===== src/rtl/branch_hazard_unit_pkg.sv =====
// Shared definitions for the ID-stage branch hazard unit.
//   - Forwarding select encodings for the branch comparator operands.
//   - slot_t: shadow record of one in-flight instruction (EX, MEM or WB).
//   - DEF_REG_ADDR_W: default register address width. slot_t is sized by it,
//     so REG_ADDR_W overrides on the modules must keep the same value.
package branch_hazard_unit_pkg;

   localparam int DEF_REG_ADDR_W = 5;
   localparam int DEF_CNT_W      = 16;

   localparam logic [1:0] FWD_REGFILE = 2'b00;
   localparam logic [1:0] FWD_EXMEM   = 2'b01;
   localparam logic [1:0] FWD_MEMWB   = 2'b10;

   typedef struct packed {
      logic                      valid;
      logic                      reg_write;
      logic                      mem_read;
      logic [DEF_REG_ADDR_W-1:0] dest;
   } slot_t;

endpackage


===== src/rtl/branch_hazard_unit_if.sv =====
// Signal bundle between the ID stage and the branch hazard unit.
//   master: ID stage side; drives the decoded instruction and comparator Zero,
//           receives stall / forwarding selects / taken / flush / counters.
//   slave : the hazard unit itself.
// Qualifier semantics: every id_* field is meaningful only while id_valid=1;
// there is no back-pressure handshake, stall is the only hold request and the
// ID stage must keep presenting the same instruction while it is high.
interface branch_hazard_unit_if
   import branch_hazard_unit_pkg::*;
#(
   parameter int REG_ADDR_W = DEF_REG_ADDR_W,
   parameter int CNT_W      = DEF_CNT_W
) ();

   logic                  id_valid;
   logic                  id_is_branch;
   logic                  id_branch_ne;
   logic [REG_ADDR_W-1:0] id_rs;
   logic [REG_ADDR_W-1:0] id_rt;
   logic                  id_reg_write;
   logic                  id_mem_read;
   logic [REG_ADDR_W-1:0] id_dest;
   logic                  cmp_zero;

   logic                  stall;
   logic [1:0]            fwd_a_sel;
   logic [1:0]            fwd_b_sel;
   logic                  branch_taken;
   logic                  flush_ifid;
   logic [CNT_W-1:0]      stall_cycles;
   logic [CNT_W-1:0]      taken_count;

   modport master (
      output id_valid, id_is_branch, id_branch_ne, id_rs, id_rt,
             id_reg_write, id_mem_read, id_dest, cmp_zero,
      input  stall, fwd_a_sel, fwd_b_sel, branch_taken, flush_ifid,
             stall_cycles, taken_count
   );

   modport slave (
      input  id_valid, id_is_branch, id_branch_ne, id_rs, id_rt,
             id_reg_write, id_mem_read, id_dest, cmp_zero,
      output stall, fwd_a_sel, fwd_b_sel, branch_taken, flush_ifid,
             stall_cycles, taken_count
   );

endinterface


===== src/rtl/branch_operand_resolve.sv =====
// Hazard resolution for one branch comparator operand.
//   reg_addr   : operand register number
//   ex/mem/wb  : shadow slots of the in-flight instructions
//   need_stall : producer still too far from the comparator to forward
//   fwd_sel    : comparator operand source (FWD_* encodings)
module branch_operand_resolve
   import branch_hazard_unit_pkg::*;
#(
   parameter int REG_ADDR_W = DEF_REG_ADDR_W
) (
   input  logic [REG_ADDR_W-1:0] reg_addr,
   input  slot_t                 ex_slot,
   input  slot_t                 mem_slot,
   input  slot_t                 wb_slot,
   output logic                  need_stall,
   output logic [1:0]            fwd_sel
);

   logic reg_nonzero;
   logic ex_hit;
   logic mem_hit;
   logic wb_hit;

   // $0 is hardwired, so a "write" to it never creates a dependency.
   assign reg_nonzero = (reg_addr != '0);
   assign ex_hit  = ex_slot.valid  & ex_slot.reg_write  & (ex_slot.dest  == reg_addr) & reg_nonzero;
   assign mem_hit = mem_slot.valid & mem_slot.reg_write & (mem_slot.dest == reg_addr) & reg_nonzero;
   assign wb_hit  = wb_slot.valid  & wb_slot.reg_write  & (wb_slot.dest  == reg_addr) & reg_nonzero;

   // Anything in EX has no result yet; a load in MEM has no data until WB.
   assign need_stall = ex_hit | (mem_hit & mem_slot.mem_read);

   // Youngest forwardable producer wins: EX/MEM ALU result beats MEM/WB data.
   always_comb begin
      fwd_sel = FWD_REGFILE;
      if (mem_hit && !mem_slot.mem_read) begin
         fwd_sel = FWD_EXMEM;
      end else if (wb_hit) begin
         fwd_sel = FWD_MEMWB;
      end
   end

endmodule


===== src/rtl/branch_hazard_unit.sv =====
// Branch hazard unit for early (ID-stage) beq/bne resolution.
// Shadows the EX/MEM/WB destination info of in-flight instructions and
// produces:
//   stall        : hold PC and IF/ID, bubble into ID/EX
//   fwd_a/b_sel  : comparator operand sources
//   branch_taken : branch resolves taken this cycle
//   flush_ifid   : squash the fetched instruction (same as branch_taken)
//   stall_cycles / taken_count : saturating statistics
// Ports: clk, reset (asynchronous, active-low), bus (slave modport).
module branch_hazard_unit
   import branch_hazard_unit_pkg::*;
#(
   parameter int REG_ADDR_W = DEF_REG_ADDR_W,
   parameter int CNT_W      = DEF_CNT_W
) (
   input  logic                 clk,
   input  logic                 reset,
   branch_hazard_unit_if.slave  bus
);

   localparam logic [CNT_W-1:0] CNT_MAX = '1;

   slot_t            ex_q;
   slot_t            mem_q;
   slot_t            wb_q;
   slot_t            id_slot;
   logic             stall_a;
   logic             stall_b;
   logic [1:0]       fwd_a;
   logic [1:0]       fwd_b;
   logic             is_branch;
   logic             stall_int;
   logic             taken_int;
   logic [CNT_W-1:0] stall_cnt_q;
   logic [CNT_W-1:0] taken_cnt_q;

   branch_operand_resolve #(.REG_ADDR_W(REG_ADDR_W)) u_resolve_rs (
      .reg_addr   (bus.id_rs),
      .ex_slot    (ex_q),
      .mem_slot   (mem_q),
      .wb_slot    (wb_q),
      .need_stall (stall_a),
      .fwd_sel    (fwd_a)
   );

   branch_operand_resolve #(.REG_ADDR_W(REG_ADDR_W)) u_resolve_rt (
      .reg_addr   (bus.id_rt),
      .ex_slot    (ex_q),
      .mem_slot   (mem_q),
      .wb_slot    (wb_q),
      .need_stall (stall_b),
      .fwd_sel    (fwd_b)
   );

   // Gated with reset so stall/taken are quiet while reset is held, even if
   // ID presents a branch whose comparator already reads equal.
   assign is_branch = reset & bus.id_valid & bus.id_is_branch;
   assign stall_int = is_branch & (stall_a | stall_b);
   assign taken_int = is_branch & ~stall_int & (bus.cmp_zero ^ bus.id_branch_ne);

   assign id_slot = '{valid:     1'b1,
                      reg_write: bus.id_reg_write,
                      mem_read:  bus.id_mem_read,
                      dest:      bus.id_dest};

   always_ff @(posedge clk or negedge reset) begin
      if (!reset) begin
         ex_q        <= '0;
         mem_q       <= '0;
         wb_q        <= '0;
         stall_cnt_q <= '0;
         taken_cnt_q <= '0;
      end else begin
         wb_q  <= mem_q;
         mem_q <= ex_q;
         // A stalled branch stays in ID; EX receives a bubble instead.
         ex_q  <= (stall_int || !bus.id_valid) ? '0 : id_slot;
         if (stall_int && (stall_cnt_q != CNT_MAX)) begin
            stall_cnt_q <= stall_cnt_q + 1'b1;
         end
         if (taken_int && (taken_cnt_q != CNT_MAX)) begin
            taken_cnt_q <= taken_cnt_q + 1'b1;
         end
      end
   end

   assign bus.stall        = stall_int;
   assign bus.fwd_a_sel    = fwd_a;
   assign bus.fwd_b_sel    = fwd_b;
   assign bus.branch_taken = taken_int;
   assign bus.flush_ifid   = taken_int;
   assign bus.stall_cycles = stall_cnt_q;
   assign bus.taken_count  = taken_cnt_q;

endmodule

===== src/flat_wrapper.sv =====
// flat-port wrapper written by rule: the top's interface ports become plain ports
module branch_hazard_unit_flat import branch_hazard_unit_pkg::*;
#(
   parameter int REG_ADDR_W = DEF_REG_ADDR_W,
   parameter int CNT_W      = DEF_CNT_W
)
  (clk, reset, bus_id_valid, bus_id_is_branch, bus_id_branch_ne, bus_id_rs, bus_id_rt, bus_id_reg_write, bus_id_mem_read, bus_id_dest, bus_cmp_zero, bus_stall, bus_fwd_a_sel, bus_fwd_b_sel, bus_branch_taken, bus_flush_ifid, bus_stall_cycles, bus_taken_count);
  branch_hazard_unit_if #(.REG_ADDR_W(REG_ADDR_W), .CNT_W(CNT_W)) bus_i ();
  input  logic clk;
  input  logic reset;
  input wire logic [$bits(bus_i.id_valid)-1:0] bus_id_valid;
  input wire logic [$bits(bus_i.id_is_branch)-1:0] bus_id_is_branch;
  input wire logic [$bits(bus_i.id_branch_ne)-1:0] bus_id_branch_ne;
  input wire logic [$bits(bus_i.id_rs)-1:0] bus_id_rs;
  input wire logic [$bits(bus_i.id_rt)-1:0] bus_id_rt;
  input wire logic [$bits(bus_i.id_reg_write)-1:0] bus_id_reg_write;
  input wire logic [$bits(bus_i.id_mem_read)-1:0] bus_id_mem_read;
  input wire logic [$bits(bus_i.id_dest)-1:0] bus_id_dest;
  input wire logic [$bits(bus_i.cmp_zero)-1:0] bus_cmp_zero;
  output wire logic [$bits(bus_i.stall)-1:0] bus_stall;
  output wire logic [$bits(bus_i.fwd_a_sel)-1:0] bus_fwd_a_sel;
  output wire logic [$bits(bus_i.fwd_b_sel)-1:0] bus_fwd_b_sel;
  output wire logic [$bits(bus_i.branch_taken)-1:0] bus_branch_taken;
  output wire logic [$bits(bus_i.flush_ifid)-1:0] bus_flush_ifid;
  output wire logic [$bits(bus_i.stall_cycles)-1:0] bus_stall_cycles;
  output wire logic [$bits(bus_i.taken_count)-1:0] bus_taken_count;
  assign bus_i.id_valid = bus_id_valid;
  assign bus_i.id_is_branch = bus_id_is_branch;
  assign bus_i.id_branch_ne = bus_id_branch_ne;
  assign bus_i.id_rs = bus_id_rs;
  assign bus_i.id_rt = bus_id_rt;
  assign bus_i.id_reg_write = bus_id_reg_write;
  assign bus_i.id_mem_read = bus_id_mem_read;
  assign bus_i.id_dest = bus_id_dest;
  assign bus_i.cmp_zero = bus_cmp_zero;
  assign bus_stall = bus_i.stall;
  assign bus_fwd_a_sel = bus_i.fwd_a_sel;
  assign bus_fwd_b_sel = bus_i.fwd_b_sel;
  assign bus_branch_taken = bus_i.branch_taken;
  assign bus_flush_ifid = bus_i.flush_ifid;
  assign bus_stall_cycles = bus_i.stall_cycles;
  assign bus_taken_count = bus_i.taken_count;
  branch_hazard_unit #(.REG_ADDR_W(REG_ADDR_W), .CNT_W(CNT_W)) u_core (.clk(clk), .reset(reset), .bus(bus_i));
endmodule

===== config.mk =====
export PLATFORM = asap7
export DESIGN_NAME = branch_hazard_unit_flat
export DESIGN_NICKNAME = d
export VERILOG_FILES = /design/src/rtl/branch_hazard_unit_pkg.sv /design/src/rtl/branch_hazard_unit_if.sv /design/src/rtl/branch_operand_resolve.sv /design/src/rtl/branch_hazard_unit.sv /design/src/flat_wrapper.sv
export SDC_FILE = /design/constraint.sdc
export NUM_CORES = 1
export LEC_CHECK = 0
export ABC_AREA = 1
export BUFFER_PORTS_ARGS = -buffer_cell BUFx3_ASAP7_75t_R
export CORE_MARGIN = 1
export CORE_UTILIZATION = 35
export CORNER = WC
export DETAILED_ROUTE_END_ITERATION = 8
export RECOVER_POWER = 100
export SLEW_MARGIN = 20
export SYNTH_ARGS = -nofsm -noshare
export SYNTH_HDL_FRONTEND = slang
export SYNTH_SLANG_ARGS = --single-unit

===== constraint.sdc =====
# times in ps, capacitances in fF
create_clock -name clk -period 575 [get_ports clk]
set_input_delay 28.75 -clock clk [delete_from_list [all_inputs] [get_ports clk]]
set_output_delay 28.75 -clock clk [all_outputs]
set_load 3 [all_outputs]

# Word-level counts from Yosys, hierarchy flattened
# Index checks and enable logic that the tools add are counted.
dict set report totals {
  ff_bits 55
  inputBits 23
  out_inout_bits 39
}
dict set report classes {
  bitwise_logic 27
  addsub 2
  n_reduce_logical 9
  muxes 5
  eq_ne 8
}
# op count
set op_table {}
lappend op_table {{adder 16 x 1 -> 16 bit (second input constant)} 2}
lappend op_table {{!= test 16 bit (second input constant)} 2}
lappend op_table {{equality test 5 bit} 6}
lappend op_table {{bitwise AND 1 bit} 22}
lappend op_table {{nonzero test 5 bit} 2}
lappend op_table {{two-way mux 2 bit} 4}
lappend op_table {{two-way mux 8 bit} 1}
lappend op_table {{logical AND 1 bit} 4}
lappend op_table {{OR 1 bit} 3}
lappend op_table {{logical NOT 1 bit} 2}
lappend op_table {{logical OR 1 bit} 1}
lappend op_table {{inverter 1 bit} 1}
lappend op_table {{XOR 1 bit} 1}

# Logic depth before layout (Yosys ltp)
# Gate-level depths: netlist of run 1.
dict set report logic_depth {
  ltp_word 11
  ltp_mapped 11
  depth_no_buf 10
}

# By module
# From an unflattened synthesis of run 1, not the netlist that was laid out.
dict set report hier_totals {
  hier_cells 452
  hier_area_um2 60.172
}
# module n_inst area_each_um2 cells_each
set modules_own_cells {}
lappend modules_own_cells {branch_hazard_unit 1 46.175 322}
lappend modules_own_cells {branch_operand_resolve 2 6.998 65}

# Worst setup path before layout of run 1
# Ideal clock, no wire load.
dict set report synth_path {
  kind {reg2reg}
  startpoint {reg u_core.taken_cnt_q[0] (netlist: u_core.bus.taken_count[0])}
  endpoint {reg u_core.taken_cnt_q[4] (netlist: u_core.bus.taken_count[4])}
  arrival_time_ps 436.4
  n_path_buf 1
  period_less_slack_ps 474.0
  setup_slack_ps 101.0
  path_stages_with_launch 10
  setup_time_ps 37.6
  path_cell_list {DFFASRHQNx1 NOR2x1 NAND3x1 NOR3x1 NAND3x1 NOR3x1 NAND2x1 BUFx3 AOI21x1 NOR2x1}
}
dict set report synth_between {
  elab_chain_len 2
  word_cells_on_any_way 3
  cone_classes {add/sub (1); eq/ne (1); reduce/logical (1)}
}
# item line_no
set synth_rtl {}
lappend synth_rtl {{start, declared} branch_hazard_unit.sv:35} ;# logic [CNT_W-1:0] taken_cnt_q;
lappend synth_rtl {{start signal, assigned} branch_hazard_unit.sv:82} ;# taken_cnt_q <= taken_cnt_q + 1'b1;
lappend synth_rtl {{parallel branches: the longest is 2 deep, another holds adder 16 x 1 -> 16 bit} n/a}
# Parallel ways; which one is timed is not known.
# A chain may end at the register's enable or synchronous reset.

# Worst setup path after layout of run 1
dict set report layout_path {
  startpoint {reg u_core.ex_q[3] (netlist name)}
  endpoint {out bus_branch_taken}
}
dict set report layout_between {
  elab_chain_len 9
  word_cells_on_any_way 13
  cone_classes {eq/ne (2); bitwise (11)}
}
# item line_no
set layout_rtl {}
lappend layout_rtl {{start, declared} branch_hazard_unit.sv:23} ;# slot_t ex_q;
lappend layout_rtl {{start signal, assigned} branch_hazard_unit.sv:77} ;# ex_q <= (stall_int || !bus.id_valid) ? '0 : id_slot;
lappend layout_rtl {{equality test 5 bit} branch_operand_resolve.sv:26} ;# assign ex_hit = ex_slot.valid & ex_slot.reg_write & (ex_slot.dest == reg_addr) & reg_nonzero;
lappend layout_rtl {{bitwise AND 1 bit (2 in a row)} branch_operand_resolve.sv:26}
lappend layout_rtl {{OR 1 bit} branch_operand_resolve.sv:31} ;# assign need_stall = ex_hit | (mem_hit & mem_slot.mem_read);
lappend layout_rtl {{OR 1 bit *} branch_hazard_unit.sv:58} ;# assign stall_int = is_branch & (stall_a | stall_b);
lappend layout_rtl {{bitwise AND 1 bit *} branch_hazard_unit.sv:58}
lappend layout_rtl {{inverter 1 bit *} branch_hazard_unit.sv:59} ;# assign taken_int = is_branch & ~stall_int & (bus.cmp_zero ^ bus.id_branch_ne);
lappend layout_rtl {{bitwise AND 1 bit * (2 in a row)} branch_hazard_unit.sv:59}
lappend layout_rtl {{end, declared} flat_wrapper.sv:23} ;# output wire logic [$bits(bus_i.branch_taken)-1:0] bus_branch_taken;
# Mark *: on every way between the ends. The rest lies on a longest branch, timed or not.

==> results.md, run 1 <==
- Status: finished, final reports clean
- Seq cells post-synth: 55
- Post-CTS setup buffer count: 0
- Sw Share: 40.4%
- Final setup margin: 28.5 ps
- Peak supply drop: 1.28 mV
- Post-synthesis to final-layout area growth: 21.2%
- # diodes: 0
- Core Rows: 45
- Floorplan core area: 151 µm²
- Max cap viols: 0
- Congestion Overflow GR: 0
- Placed Area: 64.2 µm²
- Max Buffers Root-to-Sink: 2
- Routability cong.: 0.567
- Die height: 14.5 µm
- CTS tree: done
- Period utilisation layout: 95.0%
- Distinct cells, synth: 32
- Yosys warns: 1
- Max-slew headroom: 53.6%
- Die Area: 210 µm²
- TNS Setup: 0 ps
- Worst Setup SP: u_core.ex_q[3]$_DFF_PN0_
- Number of H-tree levels: 2
- Syn_area_per_cell: 0.147 µm²
- DIE WIDTH: 14.5 µm
- Placed insts: 571
- Vias in the first global route: 3,452
- Design Area, Final: 66.1 µm²
- Clock root cell: BUFx4
- Clock Latency Late Sink: 86 ps
- Vias: 3,517
- RSZ-0062 raised after global routing: false
- Type of the worst setup path: register to primary output
- Pint: 0.163 mW
- DR WL M4: 65 µm
- Number of port buffers: 61
- Hold Path Class: primary input to register
- Most common cell after layout, fill and taps aside: BUFx2
- Clock-pin slew on the worst setup and hold paths: 43 ps
- Reg-to-Reg Start: u_core.bus.stall_cycles[1]$_DFFE_PN0P_
- Share of layout cells above drive strength 1: 32.9%
- R2R Setup Slk: 37 ps
- Pre-Repair DR Iteration Count: 3
- Routed Wire Length: 1020 µm
- Cts bufs inserted: 5
- Layout Cells excl Fill: 606
- Largest net degree at the start of global routing: 53
- Seq pwr share: 36.3%
- GRT busiest layer: M2
- Min cycle time layout: 546 ps
- CP required: 546 ps
- Final antenna-violating net count: 0
- Post-Synthesis Cells: 370
- CP startpoint kind: register
- Total track usage: 6.19%
- Pwr Total: 0.274 mW
- Sw Pwr: 0.111 mW
- Post-Synthesis Cell Area: 54.6 µm²
- Max-slew violation count: 0
- Worst Tran Pin Value: 149 ps
- Final HPWL DP: 772 µm
- GR Util M3: 12.6%
- Most frequent cells in the layout: 71 x BUFx2, 61 x INVx1, 55 x DFFASRHQNx1, 55 x TIEHIx1, 51 x NOR2x1
- R2R cell count: 9
- Wire length on M3: 509 µm
- Post-Place Setup Slack: 55.1 ps
- Final Hold Viols: 0
- Clock Skew: 5.28 ps
- Via/cell ratio: 5.80
- Pwr/cell area: 4150 mW/mm²
- WL/cell: 1.67 µm
- CTS Sinks: 55
- M2 wire length: 409 µm
- Io pins: 62
- Worst setup path end: bus_branch_taken
- First-pass GRT wire length: 1650 µm
- Final setup fails: 0
- Worst r2r dst: u_core.bus.stall_cycles[8]$_DFFE_PN0P_
- Worst-path maximum fanout: 15
- Initial DRC count: 68
- CP arrival: 518 ps
- CP endpoint kind: primary output
- # DRC: 0
- Clock share of power: 14.7%
- Sequential area share after synthesis: 38.2%
- FMAX: 1.83 GHz
- M4 usage: 2.00%
- NumNets Final: 540
- M2 usage: 13.5%
- Starting Density: 36.2%
- Static leakage: 633 nW
- Combinational share of power: 49.0%
[worst max-delay path, stage by stage, from the launching register on]
cell and delay, ps:
DFFASRHQNx1 124, AND2x2 48, AOI211x1 26, NAND2x1 20
NOR2x1 19, NOR2x1 31, NAND3x2 58, INVx4 52
BUFx3 48
[metrics by stage]
| step | utilization [%] | hold slack [ps] |
|---|---|---|
| after floorplan | - | 0.502 |
| after global placement | 42.5 | 24.5 |
| after detailed placement | 42.5 | 24.5 |
| after CTS | 44.2 | 0.648 |
| after global routing | 43.8 | 0.846 |
| final | 43.8 | 6.22 |
[worst min-delay path by stage]
| stage | from | end | slack [ps] | cells after the start |
|---|---|---|---|---|
| 2_1_floorplan | reset | u_core.bus.stall_cycles[0]$_DFFE_PN0P_ | 0.5 | 0 |
| 3_3_place_gp | reset | u_core.bus.taken_count[13]$_DFFE_PN0P_ | 24 | 1 |
| 3_5_place_dp | reset | u_core.bus.taken_count[13]$_DFFE_PN0P_ | 24 | 1 |
| 4_1_cts | reset | u_core.bus.taken_count[13]$_DFFE_PN0P_ | 0.6 | 4 |
| 5_1_grt | bus_id_valid | u_core.ex_q[7]$_DFF_PN0_ | 0.8 | 3 |
| 6_report | bus_id_valid | u_core.ex_q[7]$_DFF_PN0_ | 6 | 3 |
[sequential cells by signal, indices dropped and copies added, names as in the netlist]
signal                   count
u_core.ex_q                  8
u_core.wb_q                  7
u_core.bus.stall_cycles     16
u_core.bus.taken_count      16
u_core.mem_q                 8
[layer usage]
| metal | share of wire [%] | vias up |
|---|---|---|
| M2 | 40 | 1943 |
| M4 | 6.4 | 47 |
| M6 | 0 | 0 |
| M5 | 3.0 | 0 |
| M1 | - | 1388 |
| M3 | 50 | 139 |
| M7 | 0 | - |
[cells in the mapped netlist]
cell	instances	area [µm²]
NOR3x1	8	1.28
AND4x1	1	0.102
AOI211x1	13	2.27
XNOR2x1	1	0.175
NOR2x1	51	4.46
XNOR2x2	20	3.21
AND3x1	13	1.14
BUFx3	3	0.262
BUFx12f	1	0.262
BUFx2	4	0.292
AO21x1	5	0.437
NAND3x2	2	0.583
OR5x1	2	0.233
OA21x2	1	0.102
INVx4	1	0.0875
AOI21x1	14	1.63
TIEHIx1	1	0.0437
INVx1	56	2.45
DFFASRHQNx1	55	20.8
OAI21x1	27	3.15
INVx2	5	0.292
OR3x1	2	0.175
BUFx4f	2	0.233
NAND3x1	18	2.89
NAND2x2	2	0.292
BUFx6f	3	0.437
NOR3x2	1	0.292
INVx3	2	0.146
AND2x2	10	0.875
NAND2x1	19	1.66
OR2x2	1	0.0875
XOR2x2	26	4.17
[layout make-up]
| class | count | area, µm² |
|---|---|---|
| clock buffers | 6 | 0.583 |
| fillers | 818 | 84.8 |
| inverters | 64 | 2.89 |
| multi-input cells | 237 | 29.2 |
| flip-flops and latches | 55 | 20.8 |
| well taps | 90 | 2.62 |
| tie cells | 55 | 2.41 |
| repair buffers | 99 | 7.64 |
[what timing repair did]
item | CTS | global route
gates resized for setup | 2 | 0
hold endpoints to repair | 11 | 3
endpoints found under the setup margin | 2 | 0
hold buffers | 25 | 1
[power by group through the flow]
stage	clock network [mW]	registers (mW)	logic, mW
3_5_place_dp	0	0.103	0.136
3_3_place_gp	0	0.102	0.136
6_report	0.0403	0.0995	0.134
4_1_cts	0.0415	0.100	0.139
5_1_grt	0.0440	0.101	0.142
2_1_floorplan	0	0.101	0.108
[kinds of logic after synthesis]
| group | after synthesis | share of synthesized area, % |
|---|---|---|
| simple gates | 130 | 25.8 |
| buf+inv | 77 | 8.18 |
| compound gates | 60 | 13.9 |
| flops | 55 | 38.2 |
| xor+xnor | 47 | 13.8 |
| other cells | 1 | 0.0801 |
No activity file was read; power rests on OpenSTA's default activity.
==> run 2: changes to the inputs <==
SYNTH_HIERARCHICAL = 1   (was not set)
SYNTH_MINIMUM_KEEP_SIZE = 0   (was not set)
clock period = 680 ps   (was 575 ps; I/O delays follow)
==> results.md, run 2 <==
- Status: finished, final reports clean
- GRT busiest layer: M2
- Post-synthesis to final-layout area growth: 19.4%
- Routability cong.: 0.566 (about the same)
- Final antenna-violating net count: 0 (unchanged)
- Max cap viols: 0 (unchanged)
- Wire length on M3: 581 µm (+14%)
- M2 usage: 14.2% (+0.63 points)
- Die height: 15.1 µm (+4.0%)
- CP max stage cell: DFFASRHQNx1
- Min cycle time layout: 621 ps
- Congestion Overflow GR: 0 (unchanged)
- Clock-pin slew on the worst setup and hold paths: 45 ps (+2 ps)
- Max Buffers Root-to-Sink: 2 (unchanged)
- Most frequent cells in the layout: 85 x INVx1, 68 x BUFx2, 64 x NOR2x1
- First-pass GRT wire length: 1870 µm (+13%)
- Hold Path Class: primary input to register
- TNS Setup: 0 ps (unchanged)
- Initial DRC count: 74 (+8.8%)
- CP arrival: 683 ps (+166 ps)
- CP required: 743 ps (+196 ps)
- Clock Skew: 5.74 ps (+0.458 ps)
- Crit-path cells: INVx1, INVx1, NOR2x1, NOR2x2, INVx1, NOR2x2, NAND2x1, OAI21x1, NOR2x1, INVx1, NAND2x1, AOI21x1, BUFx2, XOR2x2
- Post-CTS Resized: 0 (-2)
- Max-slew headroom: 33.7% (-20 points)
- Most common cell after layout, fill and taps aside: INVx1
- Routed Wire Length: 1150 µm (+13%)
- Static leakage: 722 nW (+14%)
- DIE WIDTH: 15.1 µm (+4.0%)
- Post-Place Setup Slack: 82.5 ps (+27.4 ps)
- Number of H-tree levels: 2 (unchanged)
- Post-Synthesis Cells: 450 (+22%)
- WL/cell: 1.67 µm (-0.55%)
- Final setup margin: 59.2 ps (+30.6 ps)
- Worst Tran Pin Value: 212 ps (+63.6 ps)
- Vias in the first global route: 3,917 (+13%)
- Starting Density: 35.4% (-0.74 points)
- CTS tree: done
- Pre-Repair DR Iteration Count: 4 (+1)
- Largest net degree at the start of global routing: 32 (-40%)
- Core Rows: 48 (+6.7%)
- # diodes: 0 (unchanged)
- CTS Sinks: 55 (unchanged)
- FMAX: 1.61 GHz
- Final HPWL DP: 908 µm (+18%)
- Vias: 3,874 (+10%)
- Peak supply drop: 0.968 mV (-24%)
- Final Hold Viols: 0 (unchanged)
- Final setup fails: 0 (unchanged)
- Period utilisation layout: 91.3%
- Pwr/cell area: 2320 mW/mm² (-44%)
- Placed Area: 69.6 µm² (+8.5%)
- Fin util: 42.3% (-1.5 points)
- Die Area: 227 µm² (+8.2%)
- Worst-path maximum fanout: 8 (-7)
- Clock root cell: BUFx4
- Total track usage: 6.44% (+0.25 points)
- M4 usage: 2.14% (+0.14 points)
- Post-Synthesis Cell Area: 59.7 µm² (+9.5%)
- Io pins: 62 (unchanged)
- Design Area, Final: 71.3 µm² (+7.8%)
- Slowest stage delay, CP: 93 ps (-31 ps)
- Via/cell ratio: 5.63 (-3.0%)
- Clock Latency Late Sink: 88 ps (+2 ps)
- Floorplan core area: 169 µm² (+12%)
- Type of the worst setup path: register to register
- GR Util M3: 13.2% (+0.60 points)
- Share of layout cells above drive strength 1: 31.3% (-1.7 points)
- CP endpoint kind: register
- DR WL M4: 60 µm (-7.7%)
- Number of port buffers: 61 (unchanged)
- M2 wire length: 470 µm (+15%)
- RSZ-0062 raised after global routing: false
- Post-CTS setup buffer count: 0 (unchanged)
- Most used cell, CP: INVx1
- Fillers: 940 (+15%)
- Yosys warns: 35 (+34)
- NumNets Final: 615 (+14%)
- Cts bufs inserted: 5 (unchanged)
- Syn_area_per_cell: 0.133 µm² (-10%)
- # DRC: 0 (unchanged)
- Max-slew violation count: 0 (unchanged)
- CP startpoint kind: register
==> run 2: cell count changes in the layout (fill, tap and decap cells not counted), moves of 9 or more <==
cell	before	now
INVx1	61	85
AOI211x1	13	0
NAND2x2	1	10
XNOR2x2	20	10
NAND3x1	18	8
NOR2x1	51	64
NAND2x1	20	58
NOR2x2	0	22
==> run 2: final timing paths <==
check	startpoint	end	slack (ps)	cells after the start
setup / recovery	u_core/mem_q[1]$_DFF_PN0_	u_core/bus.stall_cycles[0]$_DFFE_PN0P_	59	14
hold / removal	bus_id_valid	u_core/ex_q[7]$_DFF_PN0_	6	3
setup reg to reg	u_core/mem_q[1]$_DFF_PN0_	u_core/bus.stall_cycles[0]$_DFFE_PN0P_	59	14
hold reg to reg	u_core/ex_q[5]$_DFF_PN0_	u_core/mem_q[5]$_DFF_PN0_	63	1
max in group asynchronous	reset	u_core/wb_q[1]$_DFF_PN0_	590	3
min in group asynchronous	reset	u_core/bus.taken_count[7]$_DFFE_PN0P_	28	3
==> run 2: layout make-up <==
type | count | area, µm² | share of cell area, %
tie cells | 55 | 2.41 | 3.37
multi-input cells | 291 | 33.5 | 46.9
well taps | 96 | 2.80 | 3.92
flip-flops and latches | 55 | 20.8 | 29.2
clock inverters | 1 | 0.0729 | 0.102
repair buffers | 89 | 6.81 | 9.54
clock buffers | 6 | 0.583 | 0.817
inverters | 95 | 4.34 | 6.09
==> run 2: timing repair <==
action                                  CTS  global route
endpoints found under the setup margin    0             0
hold buffers                             24             0
endpoints found under the hold margin    32             0
==> run 2: per-stage QoR <==
stage	instances	power (mW)	hold slack [ps]
finish	688	0.165	6.48
global route	688	0.173	0.145
CTS	688	0.170	2.82
detailed placement	657	0.132	59.1
global placement	657	0.131	57.8
floorplan	504	0.116	5.75
==> run 2: where the power goes <==
part | internal [mW] | switching (mW)
Clock | 0.0121 | 0.0237
Sequential | 0.0601 | 0.00956
Combinational | 0.0253 | 0.0339
==> run 2: metal layers <==
| layer | up-vias | part of all wire, % |
|---|---|---|
| M7 | - | 0 |
| M6 | 0 | 0 |
| M5 | 2 | 2.8 |
| M4 | 39 | 5.2 |
| M3 | 132 | 51 |
| M2 | 2149 | 41 |
| M1 | 1552 | - |
==> run 2: critical path, delay by kind of cell, from the launching register on <==
kind | cells | cell delay, ps
AND/OR/NAND/NOR | 6 | 193
flip-flops | 1 | 93
XOR/XNOR | 1 | 57
AO/OA/AOI/OAI | 2 | 77
buffers and inverters | 5 | 172
==> run 3: changes to the inputs <==
CELL_PAD_IN_SITES_DETAIL_PLACEMENT = 0   (was not set)
CELL_PAD_IN_SITES_GLOBAL_PLACEMENT = 1   (was not set)
PLACE_DENSITY = 0.69   (was not set)
==> results.md, run 3 (same netlist as run 2, synthesis figures left out) <==
- CP arrival: 664 ps (-19 ps)
- Period utilisation layout: 89.0% (-2.3 points)
- Wire length on M3: 564 µm (-2.9%)
- Via/cell ratio: 5.61 (-0.30%)
- Pint: 0.102 mW (+4.2%)
- Pwr/cell area: 2380 mW/mm² (+2.6%)
- Clock-pin slew on the worst setup and hold paths: 46 ps (+2 ps)
- Pre-Repair DR Iteration Count: 3 (-1)
- DIE WIDTH: 15.1 µm (unchanged)
- CP max stage cell: DFFASRHQNx1
- DR WL M4: 61 µm (+1.7%)
- Peak supply drop: 1.05 mV (+8.4%)
- Design Area, Final: 71.6 µm² (+0.31%)
- Worst-path maximum fanout: 10 (+2)
- Type of the worst setup path: register to register
- DR top layer: M5
- Starting Density: 35.4% (unchanged)
- Max-slew headroom: 33.1% (-0.54 points)
- Clock Skew: 6.36 ps (+0.620 ps)
- Static leakage: 724 nW (+0.28%)
- Number of H-tree levels: 2 (unchanged)
- Post-Place Setup Slack: 106 ps (+23.6 ps)
- Final setup margin: 75.0 ps (+15.9 ps)
- Combinational share of power: 35.1% (-1.1 points)
- Final HPWL DP: 909 µm (about the same)
- Sw Share: 39.9% (-0.72 points)
- Die Area: 227 µm² (unchanged)
- CP endpoint kind: register
- Most frequent cells in the layout: 86 x INVx1, 69 x BUFx2, 64 x NOR2x1
- Vias in the first global route: 3,908 (-0.23%)
- Final antenna-violating net count: 0 (unchanged)
- Vias: 3,868 (-0.15%)
- Post-CTS Resized: 0 (unchanged)
- Congestion Overflow GR: 0 (unchanged)
- Routed Wire Length: 1130 µm (-1.1%)
- Final setup fails: 0 (unchanged)
- Slowest stage delay, CP: 96 ps (+3 ps)
- CP startpoint kind: register
- Crit-path cells: INVx1, XOR2x1, NOR2x2, INVx1, NOR2x2, NAND2x1, OAI21x1, NOR2x1, INVx1, NAND2x1, AOI21x1, INVx1, NAND2x1, NAND2x1
- Clock root cell: BUFx4
- RSZ-0062 raised after global routing: false
- CTS tree: done
- First-pass GRT wire length: 1870 µm (+0.16%)
- Max-slew violation count: 0 (unchanged)
- Placed Area: 69.6 µm² (unchanged)
- Floorplan core area: 169 µm² (unchanged)
- TNS Setup: 0 ps (unchanged)
- Clock share of power: 24.0% (+2.3 points)
- Hold Path Class: primary input to register
- Core Rows: 48 (unchanged)
- Cell family with the largest share of critical-path delay: simple AND/OR/NAND/NOR gates
- Cts bufs inserted: 5 (unchanged)
- Clock Latency Late Sink: 87 ps (about the same)
- Worst Tran Pin Value: 214 ps (+1.72 ps)
- CP required: 739 ps (-3 ps)
- # diodes: 0 (unchanged)
- Fin util: 42.4% (+0.13 points)
- Final Hold Viols: 0 (unchanged)
- Sw Pwr: 0.0679 mW (+1.1%)
- Initial DRC count: 78 (+5.4%)
- Io pins: 62 (unchanged)
- Min cycle time layout: 605 ps (-15.9 ps)
- NumNets Final: 615 (unchanged)
- Most common cell after layout, fill and taps aside: INVx1
- WL/cell: 1.64 µm (-1.3%)
- Largest net degree at the start of global routing: 30 (-6.3%)
- Status: finished, final reports clean
- FMAX: 1.65 GHz (+2.6%)
- M2 wire length: 477 µm (+1.5%)
- # DRC: 0 (unchanged)
- Max Buffers Root-to-Sink: 2 (unchanged)
- Die height: 15.1 µm (unchanged)
- Max cap viols: 0 (unchanged)
- CTS Sinks: 55 (unchanged)
- Seq pwr share: 41.0% (-1.2 points)
- CP Buf/Inv Count: 4 (-1)
- Share of layout cells above drive strength 1: 31.4% (+0.12 points)
- Total track usage: 6.38% (-0.058 points)
- Number of port buffers: 61 (unchanged)
- Post-synthesis to final-layout area growth: 19.8%
- Routability cong.: 0.552 (-2.5%)
==> run 3: tightest hold or removal path, delay by kind of cell <==
kind | cells | cell delay, ps
buffers and inverters | 2 | 56
and+or+nand+nor | 1 | 33
==> run 3: through the flow <==
step                std cells  power, mW  hold WS [ps]
floorplan                 504      0.116          5.75
global placement          657      0.132          62.1
detailed placement        657      0.132          61.6
CTS                       689      0.174          5.07
global route              689      0.178          3.80
finish                    689      0.170          6.90
==> run 3: area by class of cell <==
type,count,area (µm²)
sequential,55,20.8
multi-input combinational,291,33.5
clock inverter,1,0.102
fill,919,97.1
timing repair buffer,89,6.79
tap,96,2.80
inverter,95,4.32
clock buffer,7,0.758
tie,55,2.41
==> run 3: power by group through the flow <==
stage | registers, mW | clock network, mW | logic [mW]
final | 0.0698 | 0.0408 | 0.0597
after global placement | 0.0715 | 0 | 0.0602
after detailed placement | 0.0716 | 0 | 0.0605
after floorplan | 0.0691 | 0 | 0.0471
after global routing | 0.0705 | 0.0444 | 0.0627
after CTS | 0.0698 | 0.0419 | 0.0624
==> run 3: routing by layer <==
metal / global-route usage (%) / up-vias
M7: 0 / -
M6: 0 / 0
M5: 1.56 / 0
M4: 1.71 / 37
M3: 13.0 / 125
M2: 14.8 / 2156
M1: - / 1550
==> run 3: worst paths after layout <==
check | from | end | slack (ps) | cells past startpoint
max | u_core/mem_q[3]$_DFF_PN0_ | u_core/bus.stall_cycles[9]$_DFFE_PN0P_ | 75 | 14
max reg2reg | u_core/mem_q[3]$_DFF_PN0_ | u_core/bus.stall_cycles[9]$_DFFE_PN0P_ | 75 | 14
min reg2reg | u_core/ex_q[5]$_DFF_PN0_ | u_core/mem_q[5]$_DFF_PN0_ | 62 | 1
max in group asynchronous | reset | u_core/ex_q[0]$_DFF_PN0_ | 584 | 3
min | bus_id_valid | u_core/ex_q[7]$_DFF_PN0_ | 7 | 3
min in group asynchronous | reset | u_core/mem_q[4]$_DFF_PN0_ | 30 | 3
==> run 3: repair_timing <==
action	in CTS	in global routing
setup buffers	0	0
hold buffers	24	0
hold endpoints to repair	37	0
